$ cat config.mk
export PLATFORM = asap7
export DESIGN_NAME = morse_tx_param
export DESIGN_NICKNAME = d
export VERILOG_FILES = /design/src/rtl/morse_tx_param_pkg.sv /design/src/rtl/morse_tx_param_unit_tick.sv /design/src/rtl/morse_tx_param.sv
export SDC_FILE = /design/constraint.sdc
export NUM_CORES = 1
export LEC_CHECK = 0
export BUFFER_PORTS_ARGS = -buffer_cell BUFx2_ASAP7_75t_R
export CAP_MARGIN = 20
export CORE_ASPECT_RATIO = 1.5
export CORE_MARGIN = 1
export CORE_UTILIZATION = 50
export CORNER = BC
export CTS_BUF_LIST = BUFx4_ASAP7_75t_R BUFx8_ASAP7_75t_R BUFx16f_ASAP7_75t_R
export CTS_CLUSTER_SIZE = 10
export DETAILED_ROUTE_END_ITERATION = 10
export PLACE_DENSITY = 0.81
export SYNTH_ARGS = -nofsm -noshare
export SYNTH_HDL_FRONTEND = slang
export SYNTH_HIERARCHICAL = 1
export SYNTH_MINIMUM_KEEP_SIZE = 0
export SYNTH_SLANG_ARGS = --single-unit
$ cat constraint.sdc
# times in ps, capacitances in fF
create_clock -name clk -period 710 [get_ports clk]
set_input_delay 35.5 -clock clk [delete_from_list [all_inputs] [get_ports clk]]
set_output_delay 35.5 -clock clk [all_outputs]
set_load 0.5 [all_outputs]
$ cat src/rtl/morse_tx_param_pkg.sv
// Shared definitions for the Morse transmitter: FSM states, letter ROM, code range.
// The WGAP state exists only when MORSE_REPEAT_EN is defined.
package morse_tx_param_pkg;

  localparam logic [4:0] MAX_CODE = 5'd25;

  typedef enum logic [2:0] {
    ST_IDLE  = 3'd0,
    ST_MARK  = 3'd1,
    ST_SPACE = 3'd2,
`ifdef MORSE_REPEAT_EN
    ST_LGAP  = 3'd3,
    ST_WGAP  = 3'd4
`else
    ST_LGAP  = 3'd3
`endif
  } state_t;

  // len = element count (1..4); pat is MSB-first, 1 = dash, unused low bits 0
  typedef struct packed {
    logic [2:0] len;
    logic [3:0] pat;
  } morse_sym_t;

  function automatic morse_sym_t morse_lut(input logic [4:0] code);
    morse_sym_t sym;
    case (code)
      5'd0:    sym = {3'd2, 4'b0100};  // A .-
      5'd1:    sym = {3'd4, 4'b1000};  // B -...
      5'd2:    sym = {3'd4, 4'b1010};  // C -.-.
      5'd3:    sym = {3'd3, 4'b1000};  // D -..
      5'd4:    sym = {3'd1, 4'b0000};  // E .
      5'd5:    sym = {3'd4, 4'b0010};  // F ..-.
      5'd6:    sym = {3'd3, 4'b1100};  // G --.
      5'd7:    sym = {3'd4, 4'b0000};  // H ....
      5'd8:    sym = {3'd2, 4'b0000};  // I ..
      5'd9:    sym = {3'd4, 4'b0111};  // J .---
      5'd10:   sym = {3'd3, 4'b1010};  // K -.-
      5'd11:   sym = {3'd4, 4'b0100};  // L .-..
      5'd12:   sym = {3'd2, 4'b1100};  // M --
      5'd13:   sym = {3'd2, 4'b1000};  // N -.
      5'd14:   sym = {3'd3, 4'b1110};  // O ---
      5'd15:   sym = {3'd4, 4'b0110};  // P .--.
      5'd16:   sym = {3'd4, 4'b1101};  // Q --.-
      5'd17:   sym = {3'd3, 4'b0100};  // R .-.
      5'd18:   sym = {3'd3, 4'b0000};  // S ...
      5'd19:   sym = {3'd1, 4'b1000};  // T -
      5'd20:   sym = {3'd3, 4'b0010};  // U ..-
      5'd21:   sym = {3'd4, 4'b0001};  // V ...-
      5'd22:   sym = {3'd3, 4'b0110};  // W .--
      5'd23:   sym = {3'd4, 4'b1001};  // X -..-
      5'd24:   sym = {3'd4, 4'b1011};  // Y -.--
      5'd25:   sym = {3'd4, 4'b1100};  // Z --..
      default: sym = {3'd1, 4'b0000};
    endcase
    return sym;
  endfunction

endpackage

$ cat src/rtl/morse_tx_param_unit_tick.sv
// Unit prescaler: counts 0..CLK_PER_UNIT-1 and flags the last cycle of each unit.
// clear holds the count at zero so a new phase always starts on a unit boundary.
module morse_unit_tick #(
  parameter int CLK_PER_UNIT = 25_000_000
) (
  input  logic clk,
  input  logic reset,
  input  logic clear,
  output logic unit_tick
);

  localparam int CW = $clog2(CLK_PER_UNIT);
  localparam logic [CW-1:0] LAST = CW'(CLK_PER_UNIT - 1);

  logic [CW-1:0] cnt_r;

  // prescaler count, reloaded explicitly at the end of each unit
  always_ff @(posedge clk) begin
    if (!reset || clear) begin
      cnt_r <= '0;
    end else if (cnt_r == LAST) begin
      cnt_r <= '0;
    end else begin
      cnt_r <= cnt_r + CW'(1);
    end
  end

  assign unit_tick = (cnt_r == LAST);

endmodule

$ cat src/rtl/morse_tx_param.sv
// Parametrised Morse letter transmitter with start/busy/done/err handshake.
// Define MORSE_REPEAT_EN to add the rpt port and beacon (word-gap + replay) mode.
module morse_tx_param
  import morse_tx_param_pkg::*;
#(
  parameter int CLK_PER_UNIT   = 25_000_000,
  parameter int DASH_UNITS     = 3,
  parameter int SYM_GAP_UNITS  = 1,
  parameter int LTR_GAP_UNITS  = 3,
  parameter int WORD_GAP_UNITS = 7
) (
  input  logic       clk,
  input  logic       reset,
  input  logic       start,
  input  logic [4:0] code,
`ifdef MORSE_REPEAT_EN
  input  logic       rpt,
`endif
  output logic       led,
  output logic       busy,
  output logic       done,
  output logic       err
);

  state_t     state_r, state_s;
  morse_sym_t sym_r;
  logic [1:0] elem_r;
  logic [3:0] unit_r;
  logic [3:0] target_s;
  logic       tick_s, clear_s, phase_end_s, last_elem_s, cur_dash_s;
  logic       led_s, busy_s, done_s, err_s;

  assign clear_s     = (state_r == ST_IDLE);
  assign cur_dash_s  = sym_r.pat[2'd3 - elem_r];
  assign last_elem_s = ({1'b0, elem_r} == (sym_r.len - 3'd1));
  assign phase_end_s = tick_s && (unit_r == (target_s - 4'd1));

  morse_unit_tick #(.CLK_PER_UNIT(CLK_PER_UNIT)) u_tick (
    .clk       (clk),
    .reset     (reset),
    .clear     (clear_s),
    .unit_tick (tick_s)
  );

  // length of the current phase in units
  always_comb begin
    target_s = 4'd1;
    case (state_r)
      ST_MARK:  target_s = cur_dash_s ? 4'(DASH_UNITS) : 4'd1;
      ST_SPACE: target_s = 4'(SYM_GAP_UNITS);
      ST_LGAP:  target_s = 4'(LTR_GAP_UNITS);
`ifdef MORSE_REPEAT_EN
      ST_WGAP:  target_s = 4'(WORD_GAP_UNITS - LTR_GAP_UNITS);
`endif
      default:  target_s = 4'd1;
    endcase
  end

  // state register and registered outputs
  always_ff @(posedge clk) begin
    if (!reset) begin
      state_r <= ST_IDLE;
      led     <= 1'b0;
      busy    <= 1'b0;
      done    <= 1'b0;
      err     <= 1'b0;
    end else begin
      state_r <= state_s;
      led     <= led_s;
      busy    <= busy_s;
      done    <= done_s;
      err     <= err_s;
    end
  end

  // next-state logic
  always_comb begin
    state_s = state_r;
    case (state_r)
      ST_IDLE: begin
        if (start && (code <= MAX_CODE)) state_s = ST_MARK;
        else                             state_s = ST_IDLE;
      end
      ST_MARK: begin
        if (phase_end_s) state_s = last_elem_s ? ST_LGAP : ST_SPACE;
        else             state_s = ST_MARK;
      end
      ST_SPACE: begin
        if (phase_end_s) state_s = ST_MARK;
        else             state_s = ST_SPACE;
      end
      ST_LGAP: begin
`ifdef MORSE_REPEAT_EN
        if (phase_end_s) state_s = rpt ? ST_WGAP : ST_IDLE;
`else
        if (phase_end_s) state_s = ST_IDLE;
`endif
        else             state_s = ST_LGAP;
      end
`ifdef MORSE_REPEAT_EN
      ST_WGAP: begin
        if (phase_end_s) state_s = ST_MARK;
        else             state_s = ST_WGAP;
      end
`endif
      default: state_s = ST_IDLE;
    endcase
  end

  // output decode, registered next cycle so outputs line up with the new state
  always_comb begin
    led_s  = (state_s == ST_MARK);
    busy_s = (state_s != ST_IDLE);
    done_s = (state_r == ST_LGAP) && phase_end_s;
    err_s  = (state_r == ST_IDLE) && start && (code > MAX_CODE);
  end

  // unit/element counters and latched letter
  always_ff @(posedge clk) begin
    if (!reset) begin
      sym_r  <= '0;
      elem_r <= 2'd0;
      unit_r <= 4'd0;
    end else if (state_r == ST_IDLE) begin
      elem_r <= 2'd0;
      unit_r <= 4'd0;
      if (start && (code <= MAX_CODE)) sym_r <= morse_lut(code);
      else                             sym_r <= sym_r;
    end else if (phase_end_s) begin
      unit_r <= 4'd0;
      sym_r  <= sym_r;
      if (state_r == ST_SPACE)     elem_r <= elem_r + 2'd1;
      else if (state_r == ST_LGAP) elem_r <= 2'd0;
      else                         elem_r <= elem_r;
    end else begin
      sym_r  <= sym_r;
      elem_r <= elem_r;
      if (tick_s) unit_r <= unit_r + 4'd1;
      else        unit_r <= unit_r;
    end
  end

endmodule

==> results of run 1 <==
worst paths after layout:
| path | start | endpoint | slack, ps |
|---|---|---|---|
| worst max-delay path | u_tick/cnt_r[0] | unit_r[3] | 359 |
| worst min-delay path | start | err | 5 |
| worst max register to register | u_tick/cnt_r[0] | unit_r[3] | 359 |
| worst min register to register | u_tick/cnt_r[24] | u_tick/cnt_r[24] | 49 |
sequential cells by signal (all words and copies together), names as in the netlist:
name / flops
led: 1
unit_r: 4
done: 1
state_r: 2
u_tick/cnt_r: 25
busy: 1
sym_r: 7
err: 1
elem_r: 2
metal layers:
metal  share of wire (%)  vias to the layer above  wire, um  GRT usage (%)
M1                     -                     1094         -              -
M2                    36                     1447       229           13.5
M3                    55                      118       348           15.9
M4                   6.5                       14        41           1.85
M5                   2.2                        0        14           2.33
M6                     0                        0         0              0
M7                     0                        -         0              0
Yosys cell counts (3+ instances only):
cell / count
DFFHQNx1: 44
INVx1: 26
AND4x2: 21
NAND2x1: 19
OR2x2: 15
AO21x1: 14
OA211x2: 14
OAI21x1: 13
OR3x1: 12
OR4x1: 12
AND2x2: 11
AND3x1: 8
BUFx2: 8
OR5x1: 7
AO32x1: 6
OA21x2: 6
XOR2x2: 6
AND3x2: 5
BUFx3: 5
BUFx6f: 5
AND4x1: 4
AO221x1: 4
INVx2: 4
NOR2x1: 4
AOI21x1: 3
kinds of logic after synthesis:
group,after synthesis
AOI/OAI and AO/OA,65
xor gates and xnor gates,10
adders and majority gates,1
buffers and inverters,48
DFF,44
and+or+nand+nor,132
cells in the final DEF (no fill, tap or decap), drive strengths merged, types with 6 or more instances in the layout:
cell,Yosys,final
INV,30,31
OR5,8,8
OR4,14,14
OR3,16,16
OAI21,13,13
OR2,17,17
AND4,25,25
AO32,6,6
NAND2,19,19
AO21,15,15
AND3,13,13
OA211,14,14
OA21,6,6
DFFHQN,44,44
BUF,18,18
XOR2,6,6
AND2,12,12
layout make-up:
type / instances / area, sq um
multi-input combinational: 208 / 22.8
clock inverter: 1 / 0.0729
clock buffer: 7 / 0.860
sequential: 44 / 12.8
tap: 78 / 2.27
timing repair buffer: 11 / 0.802
inverter: 30 / 1.37
fill: 428 / 34.0
stage by stage:
stage | utilization, % | std cells | worst slack [ps] | cell area (sq um)
finish | 54.7 | 379 | 359 | 41.0
global route | 54.7 | 379 | 351 | 41.0
CTS | 54.7 | 379 | 367 | 41.0
detailed placement | 53.4 | 371 | 365 | 40.1
global placement | 53.4 | 371 | 370 | 40.1
floorplan | - | 300 | 398 | 38.8
where the power goes:
group / leakage, uW / total (uW) / switching, uW / internal (uW)
sequential: 0.00722 / 98.0 / 2.21 / 95.8
clock: 0.000734 / 60.7 / 30.4 / 30.3
combinational: 0.0175 / 23.3 / 11.5 / 11.8
==> impl_results.md, run 1 <==
- Max_cap viols: 0
- Final setup violation count: 0
- # DRC: 0
- Maximum resistive drop on vdd: 1.28 mV
- Buf/Inv on CP: 2
- Port bufs: 11
- Reg2Reg Depth: 9
- GRT Resource Usage Total: 6.96%
- Largest area contributor in the netlist: DFFHQNx1
- Die Wd: between 9 and 10 um
- Simple-gate share of the synthesized area: between 30% and 40%
- Unique masters post-synth: 41
- DP HPWL: 458 um
- Crit path top cell by count: INVx1
- Pin count of the biggest net entering global routing: 26
- Cell count after synthesis: 300
- Post-route ant nets: 0
- Min Tclk post-route: around 350 ps
- Type of origin of the critical path: register
- Largest cells by area after synthesis: DFFHQNx1 33%, AND4x2 6.3%, NAND2x1 4.3%
- Synth Area per Inst: roughly 0.13 sq um
- YS warnings: 33
- Slowest-stage cell, CP: OR5x2
- Post-synth top area share: 33.1%
- Clk sinks: 44
- CP endpoint kind: register
- Top achievable clock speed: 2850 MHz
- Clk slew on worst S/H paths: 19 ps
- Setup Crit Path Kind: register to register
- Hold Crit Depth: 2
- Share of cells above drive strength 1: 39.9%
- Slew Limit Fails: 0
- Final WL: roughly 630 um
- Number of global-route vias before repair: 2486
- Final nets: 308
- Vias per inst: 7.05
- Post-CTS setup buffers: 0
- Diode count: 0
- CP Data Required Time: 745 ps
- First-pass GRT wire length: ~1.1 mm
- Synth Register Bits: between 40 and 50
- CP top delay family: simple AND/OR/NAND/NOR gates
- Relative max-transition margin: 73.9%
- Area share of fa/ha/maj cells after synthesis: 0.338%
- Compound-cell area share of the yosys netlist: 19.1%
- Sequential fraction of the synthesis area: approximately a third
- Cell Chain, Critical Path: OR5x1, OR2x6, OR5x2, INVx1, INVx1, OR3x1, OR2x2, XOR2x2, AND4x2
- Post-synthesis xor/xnor area fraction: 4.21%
- Cts repair resizes: 0
- Slew @ Worst Pin: 83.6 ps
- Row Count: 39
- Die area: 117 sq um
- Clock Tree Buf Depth: 2
- Drt first pass iters: 3
- Worst stage delay on the critical path: between 50 and 60 ps
- Iteration-0 DRC Markers: 64
- Leak: around 0.025 uW
- CTS root buf: BUFx4
- Chip height: 12.8 um
- Final GP Congestion: approximately 0.5
- Largest family of logic cells by synthesized area: simple AND/OR/NAND/NOR gates
- Asr flop ratio synth: 0%
- Ys flop type: DFFHQNx1
- Post-Syn Area: 38.8 sq um
- Status: finished clean
- Worst EP arrival: slightly below 400 ps
- Io pins: 12
- Crit Path Max Fanout: 24
- Hold slack final: 4.56 ps
- RSZ-0062 raised after global routing: false
- Hold Crit Class: primary input to register
- Post-Syn Nets: 308
- Clock buffer count from CTS: 5
- Clock Latency Late Sink: 43 ps
- Initial core utilization: 51.7%
- Post-CTS Hold Fix Bufs: 0
- Number of H-tree levels: 2
- Final hold vios: 0
- Total power: 182 uW
- Setup TNS: 0 ps
- Critical Path Stages: 9
- Final Cycle Share: 49.5%
- Vias: 2673
- Pwr/cell area: about 4400 mW/mm^2
- Layout Skew: 2.72 ps
- Area delta synth->final: 5.83%
- Wirelength per Cell: approximately 1.7 um
- Overflow after GRT: 0
- CORE AREA: 75.1 sq um
- CTS tree: done
(Power assumes the default switching activity.)
==> inputs of run 2 (changes only) <==
--- a/config.mk
+++ b/config.mk
@@ -14,7 +14,7 @@
 export CTS_BUF_LIST = BUFx4_ASAP7_75t_R BUFx8_ASAP7_75t_R BUFx16f_ASAP7_75t_R
 export CTS_CLUSTER_SIZE = 10
 export DETAILED_ROUTE_END_ITERATION = 10
-export PLACE_DENSITY = 0.81
+export PLACE_DENSITY = 0.83
 export SYNTH_ARGS = -nofsm -noshare
 export SYNTH_HDL_FRONTEND = slang
 export SYNTH_HIERARCHICAL = 1
==> constraint.sdc (replaced) <==
# times in ps, capacitances in fF
create_clock -name clk -period 317 [get_ports clk]
set_input_delay 15.85 -clock clk [delete_from_list [all_inputs] [get_ports clk]]
set_output_delay 15.85 -clock clk [all_outputs]
set_load 0.5 [all_outputs]
==> run 2 against run 1 <==
  * Combinational power rose by 130%
  * Die area did not move
  * Register-to-register slack got worse by 320 ps
  * Cell count increased by 1.8%
  * Hold slack lost 0.87 ps
  * Critical path type unchanged
  * Maximum frequency is 24% higher
  * Non-clock buffer count is 7 higher
  * Largest power group unchanged
==> impl_results.md, run 2 (same netlist as run 1, synthesis figures left out) <==
- Slowest-stage cell, CP: DFFHQNx1
- Slew Limit Fails: 0 (unchanged)
- GRT Resource Usage Total: 7.06% (+0.11 points)
- Number of global-route vias before repair: 2498 (+0.48%)
- Commonest non-fill, non-tap cell in the layout: DFFHQNx1
- Worst stage delay on the critical path: 50 ps (-10 ps)
- Max reg flops: 25 (unchanged)
- Clock Latency Late Sink: 43 ps (about the same)
- Most frequent cells in the layout: 44 x DFFHQNx1, 26 x INVx1, 21 x AND4x2
- Io pins: 12 (unchanged)
- Min Tclk post-route: 283 ps (-68.3 ps)
- CP endpoint kind: register
- First-pass GRT wire length: 1.10 mm (+1.5%)
- Final hold vios: 0 (unchanged)
- Non-Filler Instances: 386 (+1.8%)
- FF+latch area: 12.8 sq um (unchanged)
- Final Cycle Share: 89.3% (+40 points)
- Slew @ Worst Pin: 80.4 ps (-3.16 ps)
- Type of origin of the critical path: register
- Pwr/cell area: 9550 mW/mm^2 (+120%)
- Reg2Reg Depth: 9 (unchanged)
- Max_cap viols: 0 (unchanged)
- Relative max-transition margin: 74.9% (+0.99 points)
- Row Count: 39 (unchanged)
- Final WL: 640 um (+0.95%)
- Fill count: 379 (-11%)
- Share of cells above drive strength 1: 41.2% (+1.4 points)
- RSZ-0062 raised after global routing: false
- Biggest regs: u_tick/cnt_r (25), sym_r (7), unit_r (4)
- CP top delay family: simple AND/OR/NAND/NOR gates
- Iteration-0 DRC Markers: 34 (-47%)
- Worst EP arrival: 319 ps (-67 ps)
- DP Area: 40.5 sq um (+1.1%)
- Drt first pass iters: 4 (+1)
- Initial core utilization: 51.7% (unchanged)
- Overflow after GRT: 0 (unchanged)
- # DRC: 0 (unchanged)
- Vias per inst: 7.00 (-0.75%)
- Top achievable clock speed: 3530 MHz (+24%)
- Setup Crit Path Kind: register to register
- Chip height: 12.8 um (unchanged)
- Clk slew on worst S/H paths: 19 ps (about the same)
- CTS tree: done
- DP Cell Count: 376 (+1.3%)
- Die Wd: 9.19 um (unchanged)
- Clk sinks: 44 (unchanged)
- Leak: 0.0262 uW (+2.9%)
- Diode count: 0 (unchanged)
- Maximum resistive drop on vdd: 2.69 mV (+110%)
- Crit Path Max Fanout: 6 (-75%)
- Buf/Inv on CP: 2 (unchanged)
- CORE AREA: 75.1 sq um (unchanged)
- Biggest register: u_tick/cnt_r
- Final instance area: 41.5 sq um (+1.1%)
- Layout Skew: 2.63 ps (-0.0972 ps)
- Clock buffer count from CTS: 5 (unchanged)
- CP Data Required Time: 353 ps (-392 ps)
- Hold Crit Class: primary input to register
- Critical Path Stages: 9 (unchanged)
- Final nets: 315 (+2.3%)
- Wirelength per Cell: 1.66 um (-0.88%)
- Die area: 117 sq um (unchanged)
- Cts repair resizes: 0 (unchanged)
- DP HPWL: 467 um (+1.9%)
- Clock Tree Buf Depth: 2 (unchanged)
- Port bufs: 11 (unchanged)
- Multi-input logic area: 22.8 sq um (unchanged)
- Area delta synth->final: 7.00%
- Cell Chain, Critical Path: OR4x1, OR2x2, OR5x2, INVx1, INVx1, OR3x1, OR2x2, XOR2x2, AND4x2
- Status: finished clean
- Vias: 2702 (+1.1%)
- Final setup violation count: 0 (unchanged)
- CTS root buf: BUFx4
- Hold Crit Depth: 2 (unchanged)
- Final GP Congestion: 0.525 (+4.0%)
- Setup TNS: 0 ps (unchanged)
- Number of H-tree levels: 2 (unchanged)
- Pin count of the biggest net entering global routing: 26 (unchanged)
- Post-route ant nets: 0 (unchanged)
run 2: cell types whose count changed in the layout (fill, tap and decap cells not counted), sizes merged:
| cell | change |
|---|---|
| BUF | +6 |
| INV | +1 |
run 2: worst register-to-register path: stages, from the launching register on:
cell,delay [ps]
DFFHQNx1,50
OR4x1,43
OR2x2,21
OR5x2,39
INVx1,13
INVx1,12
OR3x1,28
OR2x2,22
XOR2x2,24
AND4x2,25
run 2: metrics by stage:
| stage | total power (uW) | worst slack, ps | utilization (%) | hold WS [ps] |
|---|---|---|---|---|
| 4_1_cts | 397 | 34.5 | 55.3 | 2.44 |
| 6_report | 396 | 33.9 | 55.3 | 3.69 |
| 3_3_place_gp | 279 | 34.9 | 54.0 | 29.4 |
| 3_5_place_dp | 280 | 30.9 | 54.0 | 29.7 |
| 5_1_grt | 404 | 27.2 | 55.3 | 2.13 |
| 2_1_floorplan | 275 | 4.87 | - | 15.4 |
run 2: worst paths after layout:
kind	endpoint	startpoint	slack, ps
max	unit_r[3]	u_tick/cnt_r[11]	34
min	unit_r[3]	reset	4
max reg2reg	unit_r[3]	u_tick/cnt_r[11]	34
min reg2reg	u_tick/cnt_r[4]	u_tick/cnt_r[4]	49
run 2: power by group:
group	switching [uW]	total [uW]	internal [uW]	leakage [uW]
Sequential	4.98	219	214	0.00722
Clock	69.4	124	54.1	0.000598
Combinational	26.2	53.1	26.8	0.0184
Total	101	396	295	0.0262
run 2: timing repair:
item | 4_1_cts | 5_1_grt
setup buffers | 0 | 0
hold buffers | 2 | 0
endpoints found under the hold margin | 1 | 0
run 2: final cells by class:
type	instances	area share (%)
Clock buffer	6	1.65
Clock inverter	2	0.281
Inverter	30	3.30
Multi-Input combinational cell	208	55.0
Sequential cell	44	30.9
Tap cell	78	5.48
Timing Repair Buffer	18	3.34
run 2: layer usage:
layer	up-vias	part of all wire (%)	routed length, um	track usage (%)
M7	-	0	0	0
M1	1107	-	-	-
M6	0	0	0	0
M4	13	5.5	35	1.61
M5	0	2.3	15	2.76
M2	1471	39	249	14.9
M3	111	53	339	15.1
==> inputs of run 3 (changes only) <==
--- a/config.mk
+++ b/config.mk
@@ -11,7 +11,7 @@
 export CORE_MARGIN = 1
 export CORE_UTILIZATION = 50
 export CORNER = BC
-export CTS_BUF_LIST = BUFx4_ASAP7_75t_R BUFx8_ASAP7_75t_R BUFx16f_ASAP7_75t_R
+export CTS_BUF_LIST = BUFx8_ASAP7_75t_R
 export CTS_CLUSTER_SIZE = 10
 export DETAILED_ROUTE_END_ITERATION = 10
 export PLACE_DENSITY = 0.83
==> run 3 against run 2 <==
  * Wire length down 0.78%
  * Power up 9.5%
  * Core utilization up 0.39 points
  * Count of clock-buffer cells in the layout unchanged
  * Sequential share of layout area down 0.22 points
  * Sequential power about the same
  * Flip-flop and latch count unchanged
  * Largest cell class unchanged
==> impl_results.md, run 3 (same netlist as run 1, synthesis figures left out) <==
- Fill count: 379 (unchanged)
- Vias per inst: 7.01 (about the same)
- Share of cells above drive strength 1: 41.0% (-0.19 points)
- Worst stage delay on the critical path: 48 ps (-2 ps)
- Finished Core Util: 55.7% (+0.39 points)
- Pin count of the biggest net entering global routing: 26 (unchanged)
- # DRC: 0 (unchanged)
- Non-Filler Instances: 385 (-0.26%)
- Clk sinks: 44 (unchanged)
- Post-placement setup slack: 30.9 ps (unchanged)
- Hold slack final: 2.36 ps (-1.34 ps)
- Die area: 117 sq um (unchanged)
- Biggest register: u_tick/cnt_r
- First-pass GRT wire length: 1.10 mm (+0.36%)
- Post-route ant nets: 0 (unchanged)
- GRT Resource Usage Total: 7.10% (+0.042 points)
- Status: finished clean
- Relative max-transition margin: 74.9% (about the same)
- CP endpoint kind: register
- Final hold vios: 0 (unchanged)
- Slowest-stage cell, CP: DFFHQNx1
- Pwr/cell area: 10400 mW/mm^2 (+8.7%)
- Final Cycle Share: 88.7% (-0.62 points)
- CP top delay family: simple AND/OR/NAND/NOR gates
- Final worst setup slack: 35.9 ps (+1.97 ps)
- CP Data Required Time: 347 ps (-6 ps)
- Type of origin of the critical path: register
- Maximum resistive drop on vdd: 2.89 mV (+7.6%)
- Most frequent cells in the layout: 44 x DFFHQNx1, 26 x INVx1, 21 x AND4x2
- Io pins: 12 (unchanged)
- Iteration-0 DRC Markers: 52 (+53%)
- Biggest regs: u_tick/cnt_r (25), sym_r (7), unit_r (4)
- Buf/Inv on CP: 2 (unchanged)
- Overflow after GRT: 0 (unchanged)
- DRT M2 WL: 249 um (unchanged)
- Final WL: 635 um (-0.78%)
- Cell Chain, Critical Path: OR4x1, OR2x2, OR5x2, INVx1, INVx1, OR3x1, OR2x2, XOR2x2, AND4x2
- Crit Path Max Fanout: 6 (unchanged)
- Leak: 0.0265 uW (+1.3%)
- FF+latch area: 12.8 sq um (unchanged)
- RSZ-0062 raised after global routing: false
- Initial core utilization: 51.7% (unchanged)
- Commonest non-fill, non-tap cell in the layout: DFFHQNx1
- Clk slew on worst S/H paths: 13 ps (-7 ps)
- Wirelength per Cell: 1.65 um (-0.52%)
- WL M4: 35 um (unchanged)
- Vias: 2697 (-0.19%)
- Chip height: 12.8 um (unchanged)
- Area delta synth->final: 7.75%
- Top achievable clock speed: 3560 MHz (+0.70%)
- Clock Latency Late Sink: 37 ps (-6 ps)
- Number of global-route vias before repair: 2479 (-0.76%)
- Max reg flops: 25 (unchanged)
- Hold Crit Class: primary input to register
- Number of H-tree levels: 2 (unchanged)
- Worst EP arrival: 311 ps (-8 ps)
- Clock buffer count from CTS: 5 (unchanged)
- Multi-input logic area: 22.8 sq um (unchanged)
- Drt first pass iters: 3 (-1)
- Clock Tree Buf Depth: 2 (unchanged)
- CTS root buf: BUFx8
- Diode count: 0 (unchanged)
- Setup Crit Path Kind: register to register
- Layout Skew: 2.44 ps (-0.185 ps)
- DP HPWL: 467 um (unchanged)
- Final setup violation count: 0 (unchanged)
- Slew Limit Fails: 0 (unchanged)
- CORE AREA: 75.1 sq um (unchanged)
- Port bufs: 11 (unchanged)
- Max_cap viols: 0 (unchanged)
- M3 Wirelength: 335 um (-1.2%)
- Die Wd: 9.19 um (unchanged)
- Final GP Congestion: 0.525 (unchanged)
- Slew @ Worst Pin: 80.3 ps (-0.145 ps)
- Min Tclk post-route: 281 ps (-1.97 ps)
- Row Count: 39 (unchanged)
- Setup TNS: 0 ps (unchanged)
- Final nets: 314 (-0.32%)
- DP Cell Count: 376 (unchanged)
- CTS tree: done
[run 3: cell types whose count changed in the layout (fill, tap and decap cells not counted)]
cell   previous run  this run
BUFx2            13        12
BUFx4             5         0
BUFx8             1         6
[run 3: path summary, 6_finish.rpt]
check	endpoint	startpoint	slack (ps)	cells past startpoint
hold / removal	err	start	2	3
setup reg to reg	unit_r[3]	u_tick/cnt_r[11]	36	9
setup / recovery	unit_r[3]	u_tick/cnt_r[11]	36	9
hold reg to reg	u_tick/cnt_r[4]	u_tick/cnt_r[4]	48	2
[run 3: what timing repair did]
item,CTS,global route
setup buffers,0,0
gates resized for setup,0,0
hold buffers,1,0
endpoints found under the hold margin,1,0
[run 3: metrics by stage]
stage          power (uW)  area (sq um)
2_1_floorplan         275          38.8
3_3_place_gp          279          40.5
3_5_place_dp          280          40.5
4_1_cts               434          41.8
5_1_grt               443          41.8
6_report              434          41.8
[run 3: per-layer routing]
metal  GRT usage [%]  up-vias  share of wire [%]
M4              1.81       10                5.5
M5              2.65        0                2.4
M6                 0        0                  0
M7                 0        -                  0
M3              15.1      104                 53
M1                 -     1105                  -
M2              15.0     1478                 39
[run 3: final cells by class]
| cell class | count | share of cell area [%] |
|---|---|---|
| Sequential cell | 44 | 30.7 |
| Tap cell | 78 | 5.45 |
| Clock buffer | 6 | 2.51 |
| Clock inverter | 2 | 0.279 |
| Multi-Input combinational cell | 208 | 54.6 |
| Timing Repair Buffer | 17 | 3.14 |
| Inverter | 30 | 3.28 |
[run 3: where the power goes]
part / switching, uW / leakage, uW / internal [uW]
registers: 4.96 / 0.00722 / 216
logic: 26.1 / 0.0183 / 26.6
clock network: 72.3 / 0.000978 / 87.7
total: 103 / 0.0265 / 330
[run 3: worst register-to-register path, stage delays in order (launching register included)]
cell and delay [ps]:
DFFHQNx1 48, OR4x1 42, OR2x2 21, OR5x2 39, INVx1 13, INVx1 12
OR3x1 28, OR2x2 22, XOR2x2 24, AND4x2 25
